File: src/rtl/mem_access_ctrl_if.sv
// Data port, auxiliary port and mem_main connections of the memory access controller.
// The master side holds the requesters and the memory; the controller uses the slave side.
interface mem_access_ctrl_if;
  logic        d_req;
  logic        d_we;
  logic [15:0] d_addr;
  logic [15:0] d_wdata;
  logic [15:0] d_rdata;
  logic        d_ack;

  logic        a_req;
  logic        a_we;
  logic [15:0] a_addr;
  logic [15:0] a_wdata;
  logic [15:0] a_rdata;
  logic        a_ack;

  logic [15:0] mem_address;
  logic        mem_write_en;
  logic [15:0] mem_write_data;
  logic [15:0] mem_data;

  modport master (
    output d_req, d_we, d_addr, d_wdata,
    input  d_rdata, d_ack,
    output a_req, a_we, a_addr, a_wdata,
    input  a_rdata, a_ack,
    input  mem_address, mem_write_en, mem_write_data,
    output mem_data
  );

  modport slave (
    input  d_req, d_we, d_addr, d_wdata,
    output d_rdata, d_ack,
    input  a_req, a_we, a_addr, a_wdata,
    output a_rdata, a_ack,
    output mem_address, mem_write_en, mem_write_data,
    input  mem_data
  );
endinterface

File: src/rtl/mem_access_ctrl.sv
// Round-robin arbiter/sequencer sharing mem_main between the data port and the aux port.
// Latency: ack WAIT_CYCLES+1 cycles after the grant cycle; stall holds the pipeline while d_req waits.
module mem_access_ctrl #(
  parameter int WAIT_CYCLES = 1
) (
  input  logic             clk,
  input  logic             rst,
  input  logic             halt_sys,
  mem_access_ctrl_if.slave bus,
  output logic             stall,
  output logic             busy
);
  typedef enum logic [1:0] {
    IDLE   = 2'd0,
    ACCESS = 2'd1,
    DONE   = 2'd2
  } state_t;

  localparam logic [3:0] CNT_INIT = 4'(WAIT_CYCLES - 1);
  localparam logic       PORT_D   = 1'b0;
  localparam logic       PORT_A   = 1'b1;

  state_t      state_q, state_d;
  logic [3:0]  cnt_q;
  logic        grant_q;
  logic        last_grant_q;
  logic        we_q;
  logic [15:0] addr_q;
  logic [15:0] wdata_q;
  logic [15:0] d_rdata_q;
  logic [15:0] a_rdata_q;
  logic        pick_a;
  logic        start;
  logic        d_ack;
  logic        a_ack;
  logic        mem_write_en;

  always_comb begin
    state_d      = state_q;
    start        = 1'b0;
    busy         = 1'b0;
    d_ack        = 1'b0;
    a_ack        = 1'b0;
    mem_write_en = 1'b0;
    // Aux wins when alone, or on contention when data was granted last.
    pick_a       = bus.a_req & (~bus.d_req | (last_grant_q == PORT_D));
    case (state_q)
      IDLE: begin
        if (!halt_sys && (bus.d_req || bus.a_req)) begin
          start   = 1'b1;
          state_d = ACCESS;
        end
      end
      ACCESS: begin
        busy         = 1'b1;
        mem_write_en = we_q && (cnt_q == CNT_INIT);
        if (cnt_q == 4'd0) state_d = DONE;
      end
      DONE: begin
        busy    = 1'b1;
        d_ack   = (grant_q == PORT_D);
        a_ack   = (grant_q == PORT_A);
        state_d = IDLE;
      end
      default: state_d = IDLE;
    endcase
  end

  always_ff @(posedge clk) begin
    if (rst) begin
      state_q      <= IDLE;
      cnt_q        <= 4'd0;
      grant_q      <= PORT_A;
      last_grant_q <= PORT_A;
      we_q         <= 1'b0;
      addr_q       <= 16'h0000;
      wdata_q      <= 16'h0000;
      d_rdata_q    <= 16'h0000;
      a_rdata_q    <= 16'h0000;
    end else begin
      state_q <= state_d;
      if (start) begin
        grant_q <= pick_a;
        we_q    <= pick_a ? bus.a_we    : bus.d_we;
        addr_q  <= pick_a ? bus.a_addr  : bus.d_addr;
        wdata_q <= pick_a ? bus.a_wdata : bus.d_wdata;
        cnt_q   <= CNT_INIT;
      end
      if (state_q == ACCESS) begin
        if (cnt_q == 4'd0) begin
          // Read data is taken on the edge that leaves ACCESS so rdata is valid with ack.
          if (!we_q) begin
            if (grant_q == PORT_A) a_rdata_q <= bus.mem_data;
            else                   d_rdata_q <= bus.mem_data;
          end
        end else begin
          cnt_q <= cnt_q - 4'd1;
        end
      end
      if (state_q == DONE) last_grant_q <= grant_q;
    end
  end

  assign bus.d_rdata        = d_rdata_q;
  assign bus.a_rdata        = a_rdata_q;
  assign bus.d_ack          = d_ack;
  assign bus.a_ack          = a_ack;
  assign bus.mem_address    = addr_q;
  assign bus.mem_write_data = wdata_q;
  assign bus.mem_write_en   = mem_write_en;
  assign stall              = bus.d_req & ~d_ack;
endmodule

File: src/flat_wrapper.sv
// flat-port wrapper written by rule: the top's interface ports become plain ports
module mem_access_ctrl_flat 
#(
  parameter int WAIT_CYCLES = 1
)
  (clk, rst, halt_sys, stall, busy, bus_d_req, bus_d_we, bus_d_addr, bus_d_wdata, bus_d_rdata, bus_d_ack, bus_a_req, bus_a_we, bus_a_addr, bus_a_wdata, bus_a_rdata, bus_a_ack, bus_mem_address, bus_mem_write_en, bus_mem_write_data, bus_mem_data);
  mem_access_ctrl_if bus_i ();
  input  logic clk;
  input  logic rst;
  input  logic halt_sys;
  output logic stall;
  output logic busy;
  input wire logic [$bits(bus_i.d_req)-1:0] bus_d_req;
  input wire logic [$bits(bus_i.d_we)-1:0] bus_d_we;
  input wire logic [$bits(bus_i.d_addr)-1:0] bus_d_addr;
  input wire logic [$bits(bus_i.d_wdata)-1:0] bus_d_wdata;
  output wire logic [$bits(bus_i.d_rdata)-1:0] bus_d_rdata;
  output wire logic [$bits(bus_i.d_ack)-1:0] bus_d_ack;
  input wire logic [$bits(bus_i.a_req)-1:0] bus_a_req;
  input wire logic [$bits(bus_i.a_we)-1:0] bus_a_we;
  input wire logic [$bits(bus_i.a_addr)-1:0] bus_a_addr;
  input wire logic [$bits(bus_i.a_wdata)-1:0] bus_a_wdata;
  output wire logic [$bits(bus_i.a_rdata)-1:0] bus_a_rdata;
  output wire logic [$bits(bus_i.a_ack)-1:0] bus_a_ack;
  output wire logic [$bits(bus_i.mem_address)-1:0] bus_mem_address;
  output wire logic [$bits(bus_i.mem_write_en)-1:0] bus_mem_write_en;
  output wire logic [$bits(bus_i.mem_write_data)-1:0] bus_mem_write_data;
  input wire logic [$bits(bus_i.mem_data)-1:0] bus_mem_data;
  assign bus_i.d_req = bus_d_req;
  assign bus_i.d_we = bus_d_we;
  assign bus_i.d_addr = bus_d_addr;
  assign bus_i.d_wdata = bus_d_wdata;
  assign bus_d_rdata = bus_i.d_rdata;
  assign bus_d_ack = bus_i.d_ack;
  assign bus_i.a_req = bus_a_req;
  assign bus_i.a_we = bus_a_we;
  assign bus_i.a_addr = bus_a_addr;
  assign bus_i.a_wdata = bus_a_wdata;
  assign bus_a_rdata = bus_i.a_rdata;
  assign bus_a_ack = bus_i.a_ack;
  assign bus_mem_address = bus_i.mem_address;
  assign bus_mem_write_en = bus_i.mem_write_en;
  assign bus_mem_write_data = bus_i.mem_write_data;
  assign bus_i.mem_data = bus_mem_data;
  mem_access_ctrl #(.WAIT_CYCLES(WAIT_CYCLES)) u_core (.clk(clk), .rst(rst), .halt_sys(halt_sys), .bus(bus_i), .stall(stall), .busy(busy));
endmodule
File: config.mk
export PLATFORM = asap7
export DESIGN_NAME = mem_access_ctrl_flat
export DESIGN_NICKNAME = d
export VERILOG_FILES = /design/src/rtl/mem_access_ctrl_if.sv /design/src/rtl/mem_access_ctrl.sv /design/src/flat_wrapper.sv
export SDC_FILE = /design/constraint.sdc
export NUM_CORES = 1
export LEC_CHECK = 0
export ABC_CLOCK_PERIOD_IN_PS = 465
export BUFFER_PORTS_ARGS = -buffer_cell BUFx4_ASAP7_75t_R
export CAP_MARGIN = 20
export CORE_UTILIZATION = 40
export CORNER = TC
export CTS_BUF_LIST = BUFx8_ASAP7_75t_R
export DETAILED_ROUTE_END_ITERATION = 6
export PLACE_DENSITY = 0.66
export SLEW_MARGIN = 20
export SYNTH_ARGS = -nofsm -noshare
export SYNTH_HDL_FRONTEND = slang
export SYNTH_SLANG_ARGS = --single-unit
File: constraint.sdc
# times in ps, capacitances in fF
create_clock -name clk -period 465 [get_ports clk]
set_input_delay 23.25 -clock clk [delete_from_list [all_inputs] [get_ports clk]]
set_output_delay 23.25 -clock clk [all_outputs]
set_load 2 [all_outputs]
### Word-level counts from Yosys, hierarchy flattened

Index checks and enable logic that the tools add are counted.

| storage, ports and cells | value |
|---|---|
| flip-flop bits (word level) | 73 |

| operators by class | value |
|---|---|
| add/sub/neg operators | 1 |
| equal/unequal tests | 4 |
| mux-type cells | 15 |
| bitwise operators | 8 |
| reduce and logical (&&, ||, !) cells | 10 |

Operator list:

| operator | count |
|---|---|
| two-way mux 16 bit | 2 |
| two-way mux 4 bit | 3 |
| AND reduction 4 bit | 2 |
| two-way mux 1 bit | 7 |
| inverter 1 bit | 5 |
| zero test 4 bit | 1 |
| two-way mux 2 bit | 2 |
| inequality test 2 x 1 -> 1 bit, second input constant | 2 |
| case mux 2 bit (2 select lines) | 1 |
| subtractor 4 x 1 -> 4 bit, second input constant | 1 |
| AND 1 bit | 2 |
| == test 2 x 1 -> 1 bit, second input constant | 1 |
| == test 2 bit, second input constant | 1 |
| logical AND 1 bit | 2 |
| zero test 2 bit | 1 |
| AND reduction 2 bit | 1 |
| OR reduction 2 bit | 1 |
| zero test 1 bit | 1 |
| logical OR 1 bit | 1 |
| bitwise OR 1 bit | 1 |

### Longest topological paths before layout

Gate-level depths: netlist of the first run.

| depth | value |
|---|---|
| depth in word-level cells | 7 |
| mapped depth | 7 |
| gate-level depth less buffers | 4 |

### Worst setup path before layout of the first run

OpenSTA, ideal clock, no wires.

| timing | value |
|---|---|
| kind | reg2reg |
| start point | reg u_core.cnt_q[2] |
| end point | reg u_core.a_rdata_q[10] (netlist: u_core.bus.a_rdata[10]) |
| data arrival time | 232.0 ps |
| setup slack | 212.9 ps |
| cell stages (with the launch flop) | 7 |
| path buffers | 2 |
| period minus slack after synthesis | 252.1 ps |
| cell sequence | DFFHQNx1 BUFx6f AND4x2 AND5x2 BUFx6f OR2x2 OA211x2 |

| on the way | value |
|---|---|
| cells in the longest elaborated chain, start to end | 2 |

Ends and longest elaborated chain:

| item | line | source |
|---|---|---|
| start: declaration | mem_access_ctrl.sv:24 | `logic [3:0] cnt_q;` |
| start signal: assignment | mem_access_ctrl.sv:97 | `cnt_q <= cnt_q - 4'd1;` |
| zero test 4 bit | mem_access_ctrl.sv:90 | `if (cnt_q == 4'd0) begin` |
| AND reduction 4 bit (no line) | -- |  |
| end signal: assignment | mem_access_ctrl.sv:93 | `if (grant_q == PORT_A) a_rdata_q <= bus.mem_data;` |
| end: declaration | mem_access_ctrl.sv:31 | `logic [15:0] a_rdata_q;` |

Every way passes these cells.
A chain may end at the register's enable or synchronous reset.

### Worst setup path in the final report of the first run

| timing | value |
|---|---|
| start point | reg u_core.state_q[0] |
| end point | out bus_mem_write_en |

| on the way | value |
|---|---|
| cells in the longest elaborated chain, start to end | 2 |

Ends and longest elaborated chain:

| item | line | source |
|---|---|---|
| start: declaration | mem_access_ctrl.sv:23 | `state_t state_q, state_d;` |
| start signal: assignment | mem_access_ctrl.sv:81 | `state_q <= state_d;` |
| == test 2 x 1 -> 1 bit | mem_access_ctrl.sv:47 | `case (state_q)` |
| two-way mux 1 bit | mem_access_ctrl.sv:47 |  |
| end: declaration | flat_wrapper.sv:26 | `output wire logic [$bits(bus_i.mem_write_en)-1:0] bus_mem_write_en;` |

Every way passes these cells.

==> summary.md, run 1 <==
| Metric | Value |
|---|---|
| GP Congestion | `~0.55` |
| Max stage delay on crit path | `67 ps` |
| CP startpoint | `u_core.state_q[0]` |
| M4 usage | `4.947%` |
| TNS Setup | `0 ps` |
| Synth Register Bits | `73` |
| Synthesis-to-finish area growth | `36.62%` |
| P per Cell Area | `a little under 7000 nW/um^2` |
| Fin. Hold Viols | `0` |
| Maximum clock path buffer count | `2` |
| Unique masters post-synth | `24` |
| Slowest stage cell, crit path | `DFFHQNx1` |
| Leading cell type in the layout, fill and taps excluded | `BUFx4` |
| M2 Usage GRT | `about a fifth` |
| DRC | `0` |
| Post-Syn Nets | `around 500` |
| Post-DP HPWL | `875.5 um` |
| Row count | `41` |
| Hold crit path type | `in -> reg` |
| Die W | `13.27 um` |
| Peak supply drop | `3.690 mV` |
| R2r startpoint | `u_core.state_q[1]` |
| Startpoint Class | `flip-flop` |
| Synth Cell Area | `50.77 um^2` |
| Syn Inst Count | `~420` |
| TritonCTS clock tree | `built` |
| Gr usage total | `under 10%` |
| Buf/Inv on CP | `2` |
| Wire per inst | `1.837 um` |
| # setup viols final | `0` |
| Iteration-0 DRC Markers | `57` |
| Max Cap Viol | `0` |
| Crit end category | `primary output` |
| Worst-path clk slew | `about 17 ps` |
| Worst-path cell chain | `INVx1 -> AND4x1 -> AND4x2 -> BUFx4` |
| Initial core utilization | `40.83%` |
| I/O pin total | `156` |
| Final period utilization | `~64%` |
| Core ar. | `124.3 um^2` |
| ANT nets after route | `0` |
| Outcome | `completed` |
| Drt pass-1 iters | `4` |
| Number of global-route vias before repair | `a little under 4,000` |
| Fmax | `3373 MHz` |
| Seq/Total Area, Yosys | `roughly two fifths` |
| Fin crit period | `296.5 ps` |
| Crit Path Category | `reg -> out` |
| Setup Fix Bufs, Post-CTS | `0` |
| Synth warnings | `1` |
| Worst Tran Pin Value | `~230 ps` |
| CTS root buffer | `BUFx8` |
| Maximum fanout along the worst path | `6` |
| Diode count | `0` |
| Most frequent cells in the layout | `BUFx4 (155), DFFHQNx1 (73), INVx1 (71), OA21x2 (69), AND2x2 (38)` |
| Vias per cell | `between 6 and 7` |
| Via count | `3,945` |
| Critical Path RT | `442 ps` |
| Worst path arrival time | `273 ps` |
| Clock insertion delay at the later pin of the skew report | `52 ps` |
| Post-cts resize count | `0` |
| Final Skew | `2.434 ps` |
| Worst Hold Slack | `9.794 ps` |
| Rel. slew slack | `26.73%` |
| M3 Use GR | `between 10 and 15%` |
| H-tree depth | `3` |
| P_leak | `73.39 nW` |
| HP Start | `bus_mem_data[10]` |
| Reg2Reg Setup Slack | `171 ps` |
| Fraction of layout cells with a size suffix above 1 | `between 60 and 70%` |
| Grt ovf | `0` |
| WL final | `1.185 mm` |
| Die Ht | `13.27 um` |
| GRT busiest layer | `M2` |
| Total CTS buffers | `9` |
| Unrepaired setup endpoints after global routing | `false` |
| Cell family with most CP delay | `simple AND/OR/NAND/NOR gates` |
| Largest net degree at the start of global routing | `around 70` |
| Port-buffer cells | `155` |
| TritonCTS Sinks | `73` |
| Die area | `176.0 um^2` |
| Global-route wire length before repair | `1.906 mm` |
| Final Max Tran Viols | `0` |
| Layout Nets | `645` |
| Avg Cell Area, Syn | `0.1223 um^2` |
-- worst register-to-register path: cells and delay by family (launching register included) --
| kind | cells | stage delay [ps] |
|---|---|---|
| flip-flops | 1 | 79 |
| buffers and inverters | 1 | 54 |
| AND/OR/NAND/NOR | 3 | 123 |
| AO/OA/AOI/OAI | 1 | 28 |
-- power by group --
part,leakage [nW],total [W],internal (W),switching (W)
Combinational,54.1,0.000114,0.0000694,0.0000441
Sequential,16.3,0.000208,0.000204,0.00000413
Clock,2.98,0.000152,0.0000789,0.0000735
-- path summary, 6_finish.rpt --
check,endpoint,cells after the start
min reg2reg,u_core.state_q[1],1
min,u_core.bus.a_rdata[10],2
max reg2reg,u_core.cnt_q[2],5
max,bus_mem_write_en,4
-- synthesized netlist by cell type (all sizes together) --
cell | number | area [um^2]
NOR3 | 1 | 0.1604
AND5 | 2 | 0.5832
AND2 | 38 | 3.324
OR3 | 4 | 0.3499
AO221 | 1 | 0.1458
AO21 | 36 | 3.149
AOI21 | 1 | 0.1166
OR2 | 32 | 2.799
DFFHQN | 73 | 21.29
OAI21 | 1 | 0.1166
AND3 | 4 | 0.3499
OA21 | 69 | 7.042
INV | 73 | 3.208
OR4 | 3 | 0.3353
BUF | 27 | 2.347
AND4 | 5 | 0.5540
NOR2 | 5 | 0.4374
OA211 | 33 | 3.849
NAND2 | 7 | 0.6124
-- flip-flops by register name, indices dropped and copies added (netlist names) --
name and flops:
u_core.bus.a_rdata 16, u_core.bus.d_rdata 16, u_core.bus.mem_address 16, u_core.bus.mem_write_data 16, u_core.cnt_q 4, u_core.state_q 2
u_core.grant_q 1, u_core.last_grant_q 1, u_core.we_q 1
-- cell type report --
class / count / area (um^2)
timing repair buffer: 159 / 16.27
sequential: 73 / 21.29
inverter: 73 / 3.222
fill: 672 / 54.98
clock inverter: 6 / 0.5103
multi-input combinational: 242 / 23.93
tap: 82 / 2.391
clock buffer: 10 / 1.750
-- through the flow --
step	std cells	setup slack, ps	power (W)	cell area, um^2	utilization (%)
3_5_place_dp	628	161.6	0.0003280	67.02	53.90
2_1_floorplan	415	212.9	0.0002833	50.77	-
4_1_cts	645	167.0	0.0004767	69.36	55.78
3_3_place_gp	626	150.6	0.0003269	66.73	53.67
6_report	645	168.5	0.0004737	69.36	55.78
5_1_grt	645	155.9	0.0004881	69.36	55.78
-- cell families after synthesis --
family	share of synthesized area, %
buffers and inverters	10.94
and+or+nand+nor	18.72
DFF	41.93
AOI/OAI and AO/OA	28.40
-- per-layer routing --
layer / routed length [um] / vias to the layer above
M1: - / 1641
M3: 486 / 266
M4: 148 / 83
M6: 0 / 0
M7: 0 / -
M5: 72 / 0
M2: 477 / 1955
-- timing repair --
item	CTS	global route
hold buffers	1	0
setup endpoints to repair	0	0
hold endpoints to repair	2	0
No activity file was read; power rests on OpenSTA's default activity.
==> inputs of run 2 (changes only) <==
--- a/config.mk
+++ b/config.mk
@@ -5,14 +5,15 @@
 export SDC_FILE = /design/constraint.sdc
 export NUM_CORES = 1
 export LEC_CHECK = 0
-export ABC_CLOCK_PERIOD_IN_PS = 465
+export ABC_AREA = 1
+export ABC_CLOCK_PERIOD_IN_PS = 250
 export BUFFER_PORTS_ARGS = -buffer_cell BUFx4_ASAP7_75t_R
 export CAP_MARGIN = 20
 export CORE_UTILIZATION = 40
 export CORNER = TC
 export CTS_BUF_LIST = BUFx8_ASAP7_75t_R
 export DETAILED_ROUTE_END_ITERATION = 6
-export PLACE_DENSITY = 0.66
+export PLACE_DENSITY = 0.67
 export SLEW_MARGIN = 20
 export SYNTH_ARGS = -nofsm -noshare
 export SYNTH_HDL_FRONTEND = slang
==> constraint.sdc (replaced) <==
# times in ps, capacitances in fF
create_clock -name clk -period 250 [get_ports clk]
set_input_delay 12.5 -clock clk [delete_from_list [all_inputs] [get_ports clk]]
set_output_delay 12.5 -clock clk [all_outputs]
set_load 2 [all_outputs]
==> run 2 against run 1 <==
Against the previous run: combinational power rose by 130%; cell count rose by 21%; sequential share of layout area fell by 5.0 points; clock power rose by 83%; largest power group unchanged.
==> summary.md, run 2 <==
| Metric | Value |
|---|---|
| R2R cell count | `7 (+2)` |
| Post-DP HPWL | `960.6 um (+9.7%)` |
| Adder-cell share of the synthesized area | `0% (unchanged)` |
| Cell taking the most area after synthesis | `DFFHQNx1` |
| Global-route wire length before repair | `1.989 mm (+4.4%)` |
| Total CTS buffers | `9 (unchanged)` |
| I/O pin total | `156 (unchanged)` |
| Leading cell type in the layout, fill and taps excluded | `BUFx4` |
| Layout Nets | `777 (+20%)` |
| Peak supply drop | `4.326 mV (+17%)` |
| Unique masters post-synth | `20 (-17%)` |
| Comb pwr share | `28.4% (+4.4 points)` |
| TNS Setup | `0 ps (unchanged)` |
| Via count | `4,354 (+10%)` |
| Most frequent cells in the layout | `BUFx4 (155), INVx1 (108), DFFHQNx1 (73), OAI21x1 (70), BUFx2 (52)` |
| Maximum clock path buffer count | `2 (unchanged)` |
| TritonCTS clock tree | `built` |
| Die Ht | `14.11 um (+6.4%)` |
| Unrepaired setup endpoints after global routing | `false` |
| Avg Cell Area, Syn | `0.1228 um^2 (+0.38%)` |
| TritonCTS Sinks | `73 (unchanged)` |
| Rel. slew slack | `77.26% (+51 points)` |
| Diode count | `0 (unchanged)` |
| Int Pwr | `0.0006708 W (+91%)` |
| Die area | `199.2 um^2 (+13%)` |
| Synthesis-to-finish area growth | `41.16%` |
| Fraction of layout cells with a size suffix above 1 | `50.07% (-13 points)` |
| Crit Path Category | `reg -> out` |
| GP Congestion | `0.5411 (-2.2%)` |
| Die W | `14.11 um (+6.4%)` |
| Most used DFF post-synth | `DFFHQNx1` |
| CTS root buffer | `BUFx8` |
| P_leak | `81.29 nW (+11%)` |
| Grt ovf | `0 (unchanged)` |
| Asr flop ratio synth | `0% (unchanged)` |
| CP startpoint | `u_core.state_q[1]` |
| Worst Hold Slack | `2.420 ps (-7.373 ps)` |
| Fill cell count | `752 (+12%)` |
| R2r startpoint | `u_core.cnt_q[1]` |
| Seq pwr share | `41.8% (-2.0 points)` |
| Post-cts resize count | `0 (unchanged)` |
| Post-Syn Nets | `565 (+13%)` |
| Maximum fanout along the worst path | `7 (+1)` |
| Combinational family with the most area after synthesis | `compound AO/OA/AOI/OAI gates` |
| Crit end category | `primary output` |
| WHS Endpoint | `u_core.bus.mem_address[4]` |
| XOR/XNOR Fraction of Synth Area | `0% (unchanged)` |
| WL final | `1.184 mm (about the same)` |
| Max Cap Viol | `0 (unchanged)` |
| Top cells by area, synth | `DFFHQNx1 (36%), OAI21x1 (14%), INVx1 (7.9%), NOR2x2 (7.7%), AOI21x1 (7.2%)` |
| Wire per inst | `1.512 um (-18%)` |
| H-tree depth | `3 (unchanged)` |
| P per Cell Area | `11,240 nW/um^2 (+65%)` |
| Syn Inst Count | `478 (+15%)` |
| Seq/Total Area, Yosys | `36.26% (-5.7 points)` |
| Max stage delay on crit path | `59 ps (-8 ps)` |
| HP Start | `bus_d_addr[4]` |
| Synth Cell Area | `58.70 um^2 (+16%)` |
| Compound-Gate Fraction of Synth Area | `27.30% (-1.1 points)` |
| Most frequent cell after synthesis | `INVx1` |
| Final Max Tran Viols | `0 (unchanged)` |
| Synth top area share | `36.26% (-5.7 points)` |
| DRC | `0 (unchanged)` |
| Initial core utilization | `41.03% (+0.20 points)` |
| Pre-CTS setup slack | `18.60 ps (-143.0 ps)` |
| Worst path arrival time | `225 ps (-48 ps)` |
| M2 WL | `448 um (-6.1%)` |
| Fin crit period | `237.3 ps` |
| Final WS setup | `12.72 ps (-155.8 ps)` |
| M3 routed WL | `514 um (+5.8%)` |
| WHS Path Cells | `4 (+2)` |
| Fin. Hold Viols | `0 (unchanged)` |
| Most frequent cells after synthesis | `INVx1 (106), DFFHQNx1 (73), OAI21x1 (70), NAND2x1 (40), AOI21x1 (36)` |
| Port-buffer cells | `155 (unchanged)` |
| Worst-path cell chain | `INVx2 -> NOR2x2 -> INVx1 -> NAND2x1 -> BUFx4` |
| Slowest stage cell, crit path | `DFFHQNx1` |
| P_sw | `0.0002607 W (+110%)` |
| Core ar. | `143.1 um^2 (+15%)` |
| Simple-Gate Fraction of Synth Area | `23.75% (+5.0 points)` |
| Drt pass-1 iters | `2 (-2)` |
| Critical Path RT | `238 ps (-204 ps)` |
| Clock insertion delay at the later pin of the skew report | `54 ps (about the same)` |
| Clk network pwr share | `29.8% (-2.4 points)` |
| Worst Tran Pin Value | `72.76 ps (-161.7 ps)` |
| Synth warnings | `1 (unchanged)` |
| Row count | `44 (+7.3%)` |
| Sw frac | `27.98% (+2.3 points)` |
| Core Util, Final | `57.92% (+2.1 points)` |
| Reg2reg end | `u_core.bus.d_rdata[9]` |
| Synth Register Bits | `73 (unchanged)` |
| M4 wire length | `156 um (+5.4%)` |
| ANT nets after route | `0 (unchanged)` |
| Outcome | `completed` |
| Largest net degree at the start of global routing | `33 (-51%)` |
| Gr usage total | `7.768% (-0.62 points)` |
| Hold crit path type | `in -> reg` |
| Startpoint Class | `flip-flop` |
| Iteration-0 DRC Markers | `56 (-1.8%)` |
| Fmax | `4214 MHz` |
| Final Skew | `3.152 ps (+0.7178 ps)` |
| Reg2Reg Setup Slack | `15 ps (-156 ps)` |
| Number of global-route vias before repair | `4,464 (+13%)` |
| Vias per cell | `5.561 (-9.1%)` |
| Tot Pwr | `0.0009315 W (+97%)` |
| Final period utilization | `between 90% and 100%` |
| # setup viols final | `0 (unchanged)` |
| Worst-path clk slew | `16 ps (about the same)` |
run 2: cell types whose count changed after synthesis, sizes merged, moves of 5 or more:
| cell | before | now |
|---|---|---|
| NOR2 | 5 | 45 |
| OR2 | 32 | 0 |
| OAI21 | 1 | 70 |
| OA21 | 69 | 35 |
| INV | 73 | 107 |
| AOI21 | 1 | 36 |
| OA211 | 33 | 0 |
| NAND2 | 7 | 41 |
| AO21 | 36 | 1 |
| AND4 | 5 | 0 |
run 2: how the worst max path moves through the flow:
stage | to | slack, ps
floorplan | u_core.bus.a_rdata[10] | 26
global placement | u_core.bus.a_rdata[6] | 22
detailed placement | u_core.bus.a_rdata[10] | 19
CTS | busy | 0.9
global route | busy | 0.9
finish | busy | 13
run 2: power by group through the flow:
| stage | Combinational [W] | Clock [W] | Sequential (W) |
|---|---|---|---|
| 4_1_cts | 0.000266 | 0.000284 | 0.000390 |
| 5_1_grt | 0.000278 | 0.000294 | 0.000391 |
| 3_3_place_gp | 0.000250 | 0 | 0.000401 |
| 2_1_floorplan | 0.000163 | 0 | 0.000400 |
| 6_report | 0.000264 | 0.000278 | 0.000390 |
| 3_5_place_dp | 0.000252 | 0 | 0.000401 |
run 2: kinds of logic after synthesis:
kind of cell / after synthesis
AO/OA/AOI/OAI: 142
buffers and inverters: 135
flip-flops: 73
AND/OR/NAND/NOR: 128
run 2: repair_timing:
action | in CTS | in global routing
endpoints found under the hold margin | 67 | 1
endpoints found under the setup margin | 0 | 2
hold buffers | 51 | 1
setup buffers | 0 | 5
run 2: through the flow:
step                cells  instance area (um^2)
floorplan             478                 58.70
global placement      710                 76.31
detailed placement    710                 76.31
CTS                   777                 82.23
global route          783                 82.86
finish                783                 82.86
run 2: final cells by class:
| type | instances | area [um^2] | share of cell area (%) |
|---|---|---|---|
| sequential | 73 | 21.29 | 25.69 |
| inverter | 107 | 4.724 | 5.701 |
| multi-input combinational | 270 | 29.96 | 36.16 |
| timing repair buffer | 229 | 22.12 | 26.69 |
| clock buffer | 11 | 1.925 | 2.323 |
| clock inverter | 5 | 0.2770 | 0.3343 |
| tap | 88 | 2.566 | 3.097 |
run 2: per-layer routing:
metal | vias to the layer above | share of wire [%] | GRT usage, %
M1 | 1873 | - | -
M2 | 2146 | 38 | 16.16
M3 | 248 | 43 | 14.00
M4 | 87 | 13 | 4.836
M5 | 0 | 5.4 | 3.421
M6 | 0 | 0 | 0
M7 | - | 0 | 0
run 2: critical path: cells and delay by family, from the launching register on:
family | cells | cell delay (ps)
buffers and inverters | 3 | 74
flip-flops | 1 | 59
AND/OR/NAND/NOR | 2 | 37
==> inputs of run 3 (changes only) <==
--- a/config.mk
+++ b/config.mk
@@ -9,11 +9,12 @@
 export ABC_CLOCK_PERIOD_IN_PS = 250
 export BUFFER_PORTS_ARGS = -buffer_cell BUFx4_ASAP7_75t_R
 export CAP_MARGIN = 20
-export CORE_UTILIZATION = 40
+export CORE_UTILIZATION = 48
 export CORNER = TC
 export CTS_BUF_LIST = BUFx8_ASAP7_75t_R
 export DETAILED_ROUTE_END_ITERATION = 6
-export PLACE_DENSITY = 0.67
+export GPL_TIMING_DRIVEN = 0
+export PLACE_DENSITY = 0.78
 export SLEW_MARGIN = 20
 export SYNTH_ARGS = -nofsm -noshare
 export SYNTH_HDL_FRONTEND = slang
==> run 3 against run 2 <==
Against the previous run: via count grew 2.1%; critical endpoint is now bus_mem_write_en; wire length grew 6.3%; largest cell class unchanged; clock skew shrank 0.64 ps; register-to-register slack gained 8 ps; non-clock buffer count grew 6; count of clock-buffer cells in the layout is the same; largest power group unchanged.
==> summary.md, run 3 (synthesis gave the netlist of run 2 again) <==
| Metric | Value |
|---|---|
| Outcome | `completed` |
| Initial core utilization | `49.34% (+8.3 points)` |
| Diode count | `0 (unchanged)` |
| CTS root buffer | `BUFx8` |
| Synthesis-to-finish area growth | `41.28% (about the same)` |
| Leading cell type in the layout, fill and taps excluded | `BUFx4` |
| P per Cell Area | `11,350 nW/um^2 (+0.98%)` |
| # setup viols final | `0 (unchanged)` |
| Final instance area | `82.93 um^2 (about the same)` |
| Final Max Tran Viols | `0 (unchanged)` |
| Core ar. | `119.0 um^2 (-17%)` |
| Buf/Inv on CP | `1 (-2)` |
| TritonCTS clock tree | `built` |
| Wire per inst | `1.612 um (+6.6%)` |
| Post-Place Cell Area | `76.85 um^2 (+0.71%)` |
| Tot Pwr | `0.0009415 W (+1.1%)` |
| Maximum clock path buffer count | `2 (unchanged)` |
| Final Skew | `2.508 ps (-0.6439 ps)` |
| R2R cell count | `6 (-1)` |
| TritonCTS Sinks | `73 (unchanged)` |
| Peak supply drop | `9.090 mV (+110%)` |
| Grt ovf | `0 (unchanged)` |
| Clock insertion delay at the later pin of the skew report | `52 ps (about the same)` |
| WHS Path Cells | `4 (unchanged)` |
| Fill cell count | `599 (-20%)` |
| Fin crit period | `241.6 ps (+4.326 ps)` |
| Via count | `4,445 (+2.1%)` |
| Most frequent cells in the layout | `BUFx4 (157), INVx1 (106), DFFHQNx1 (73), OAI21x1 (70), BUFx2 (60)` |
| Gr usage total | `9.541% (+1.8 points)` |
| Crit end category | `primary output` |
| Worst Tran Pin Value | `73.85 ps (+1.094 ps)` |
| Startpoint Class | `flip-flop` |
| Cell family with most CP delay | `simple AND/OR/NAND/NOR gates` |
| Slowest stage cell, crit path | `DFFHQNx1` |
| Worst path arrival time | `229 ps (+4 ps)` |
| P_leak | `81.27 nW (about the same)` |
| Worst path depth | `4 (-1)` |
| Vias per cell | `5.691 (+2.4%)` |
| TNS Setup | `0 ps (unchanged)` |
| Final WS setup | `8.390 ps (-4.326 ps)` |
| DRC | `0 (unchanged)` |
| GP Congestion | `0.5456 (+0.83%)` |
| Worst-path cell chain | `NAND2x2 -> NOR2x2 -> AND3x1 -> BUFx4` |
| Iteration-0 DRC Markers | `54 (-3.6%)` |
| Hold crit path type | `in -> reg` |
| Critical Path RT | `238 ps (about the same)` |
| Worst-path clk slew | `17 ps (about the same)` |
| Unrepaired setup endpoints after global routing | `false` |
| Core Util, Final | `69.71% (+12 points)` |
| Max Cap Viol | `0 (unchanged)` |
| Die W | `13.06 um (-7.5%)` |
| Port-buffer cells | `155 (unchanged)` |
| Global-route wire length before repair | `2.090 mm (+5.1%)` |
| Rel. slew slack | `76.92% (-0.34 points)` |
| Number of global-route vias before repair | `4,749 (+6.4%)` |
| Drt pass-1 iters | `3 (+1)` |
| Final period utilization | `96.64% (+1.7 points)` |
| Post-cts resize count | `0 (unchanged)` |
| ANT nets after route | `0 (unchanged)` |
| Max stage delay on crit path | `68 ps (+8 ps)` |
| Layout Nets | `783 (+0.77%)` |
| Die area | `170.5 um^2 (-14%)` |
| Crit Path Category | `reg -> out` |
| Fraction of layout cells with a size suffix above 1 | `50.78% (+0.71 points)` |
| Row count | `40 (-9.1%)` |
| I/O pin total | `156 (unchanged)` |
| Maximum fanout along the worst path | `5 (-2)` |
| Pre-CTS setup slack | `7.407 ps (-11.19 ps)` |
| Fin. Hold Viols | `0 (unchanged)` |
| Die Ht | `13.06 um (-7.5%)` |
| H-tree depth | `3 (unchanged)` |
| Fmax | `4139 MHz (-1.8%)` |
| Post-DP HPWL | `1.025 mm (+6.7%)` |
| WL final | `1.259 mm (+6.3%)` |
| Total CTS buffers | `9 (unchanged)` |
| Largest net degree at the start of global routing | `13 (-61%)` |
run 3: changes by cell type in the layout (fill, tap and decap cells not counted), sizes merged:
cell and change:
BUF +6
run 3: timing repair:
| action | in CTS | in global routing |
|---|---|---|
| hold buffers | 51 | 0 |
| setup buffers | 1 | 0 |
| endpoints found under the setup margin | 1 | 0 |
| endpoints found under the hold margin | 67 | 0 |
run 3: metal layers:
layer	vias to the layer above	global-route usage [%]	wire length (um)
M3	240	19.29	599
M5	0	3.713	73
M4	84	5.286	153
M1	1885	-	-
M2	2236	18.50	431
M7	-	0	0
M6	0	0	0
run 3: stage by stage:
step | instances | hold WS, ps
5_1_grt | 781 | 1.121
2_1_floorplan | 478 | 7.209
6_report | 781 | 2.222
3_3_place_gp | 713 | 34.46
3_5_place_dp | 713 | 35.10
4_1_cts | 781 | 1.843
run 3: where the power goes:
| group | total (W) | leakage [nW] | switching (W) | internal [W] |
|---|---|---|---|---|
| clock | 0.000284 | 2.98 | 0.000128 | 0.000156 |
| combinational | 0.000268 | 62.0 | 0.000130 | 0.000138 |
| sequential | 0.000390 | 16.3 | 0.00000928 | 0.000380 |
| total | 0.000941 | 81.3 | 0.000267 | 0.000674 |
run 3: path summary, 6_finish.rpt:
check / to / slack [ps] / start
max: bus_mem_write_en / 8 / u_core.cnt_q[1]
max reg2reg: u_core.bus.a_rdata[2] / 23 / u_core.cnt_q[1]
min reg2reg: u_core.bus.mem_write_data[2] / 67 / u_core.bus.mem_write_data[2]
min: u_core.bus.mem_write_data[7] / 2 / bus_d_wdata[7]
run 3: cell type report:
| type | instances | area [um^2] | area share (%) |
|---|---|---|---|
| multi-input combinational | 270 | 29.96 | 36.13 |
| sequential | 73 | 21.29 | 25.67 |
| timing repair buffer | 207 | 19.62 | 23.66 |
| inverter | 107 | 4.695 | 5.661 |
| buffer | 28 | 2.756 | 3.323 |
| tap | 80 | 2.333 | 2.813 |
| clock buffer | 11 | 1.925 | 2.321 |
| clock inverter | 5 | 0.3499 | 0.4219 |
run 3: worst min-delay path, delay by kind of cell:
kind	cells	cell delay, ps
compound gates	2	28
buf+inv	2	29
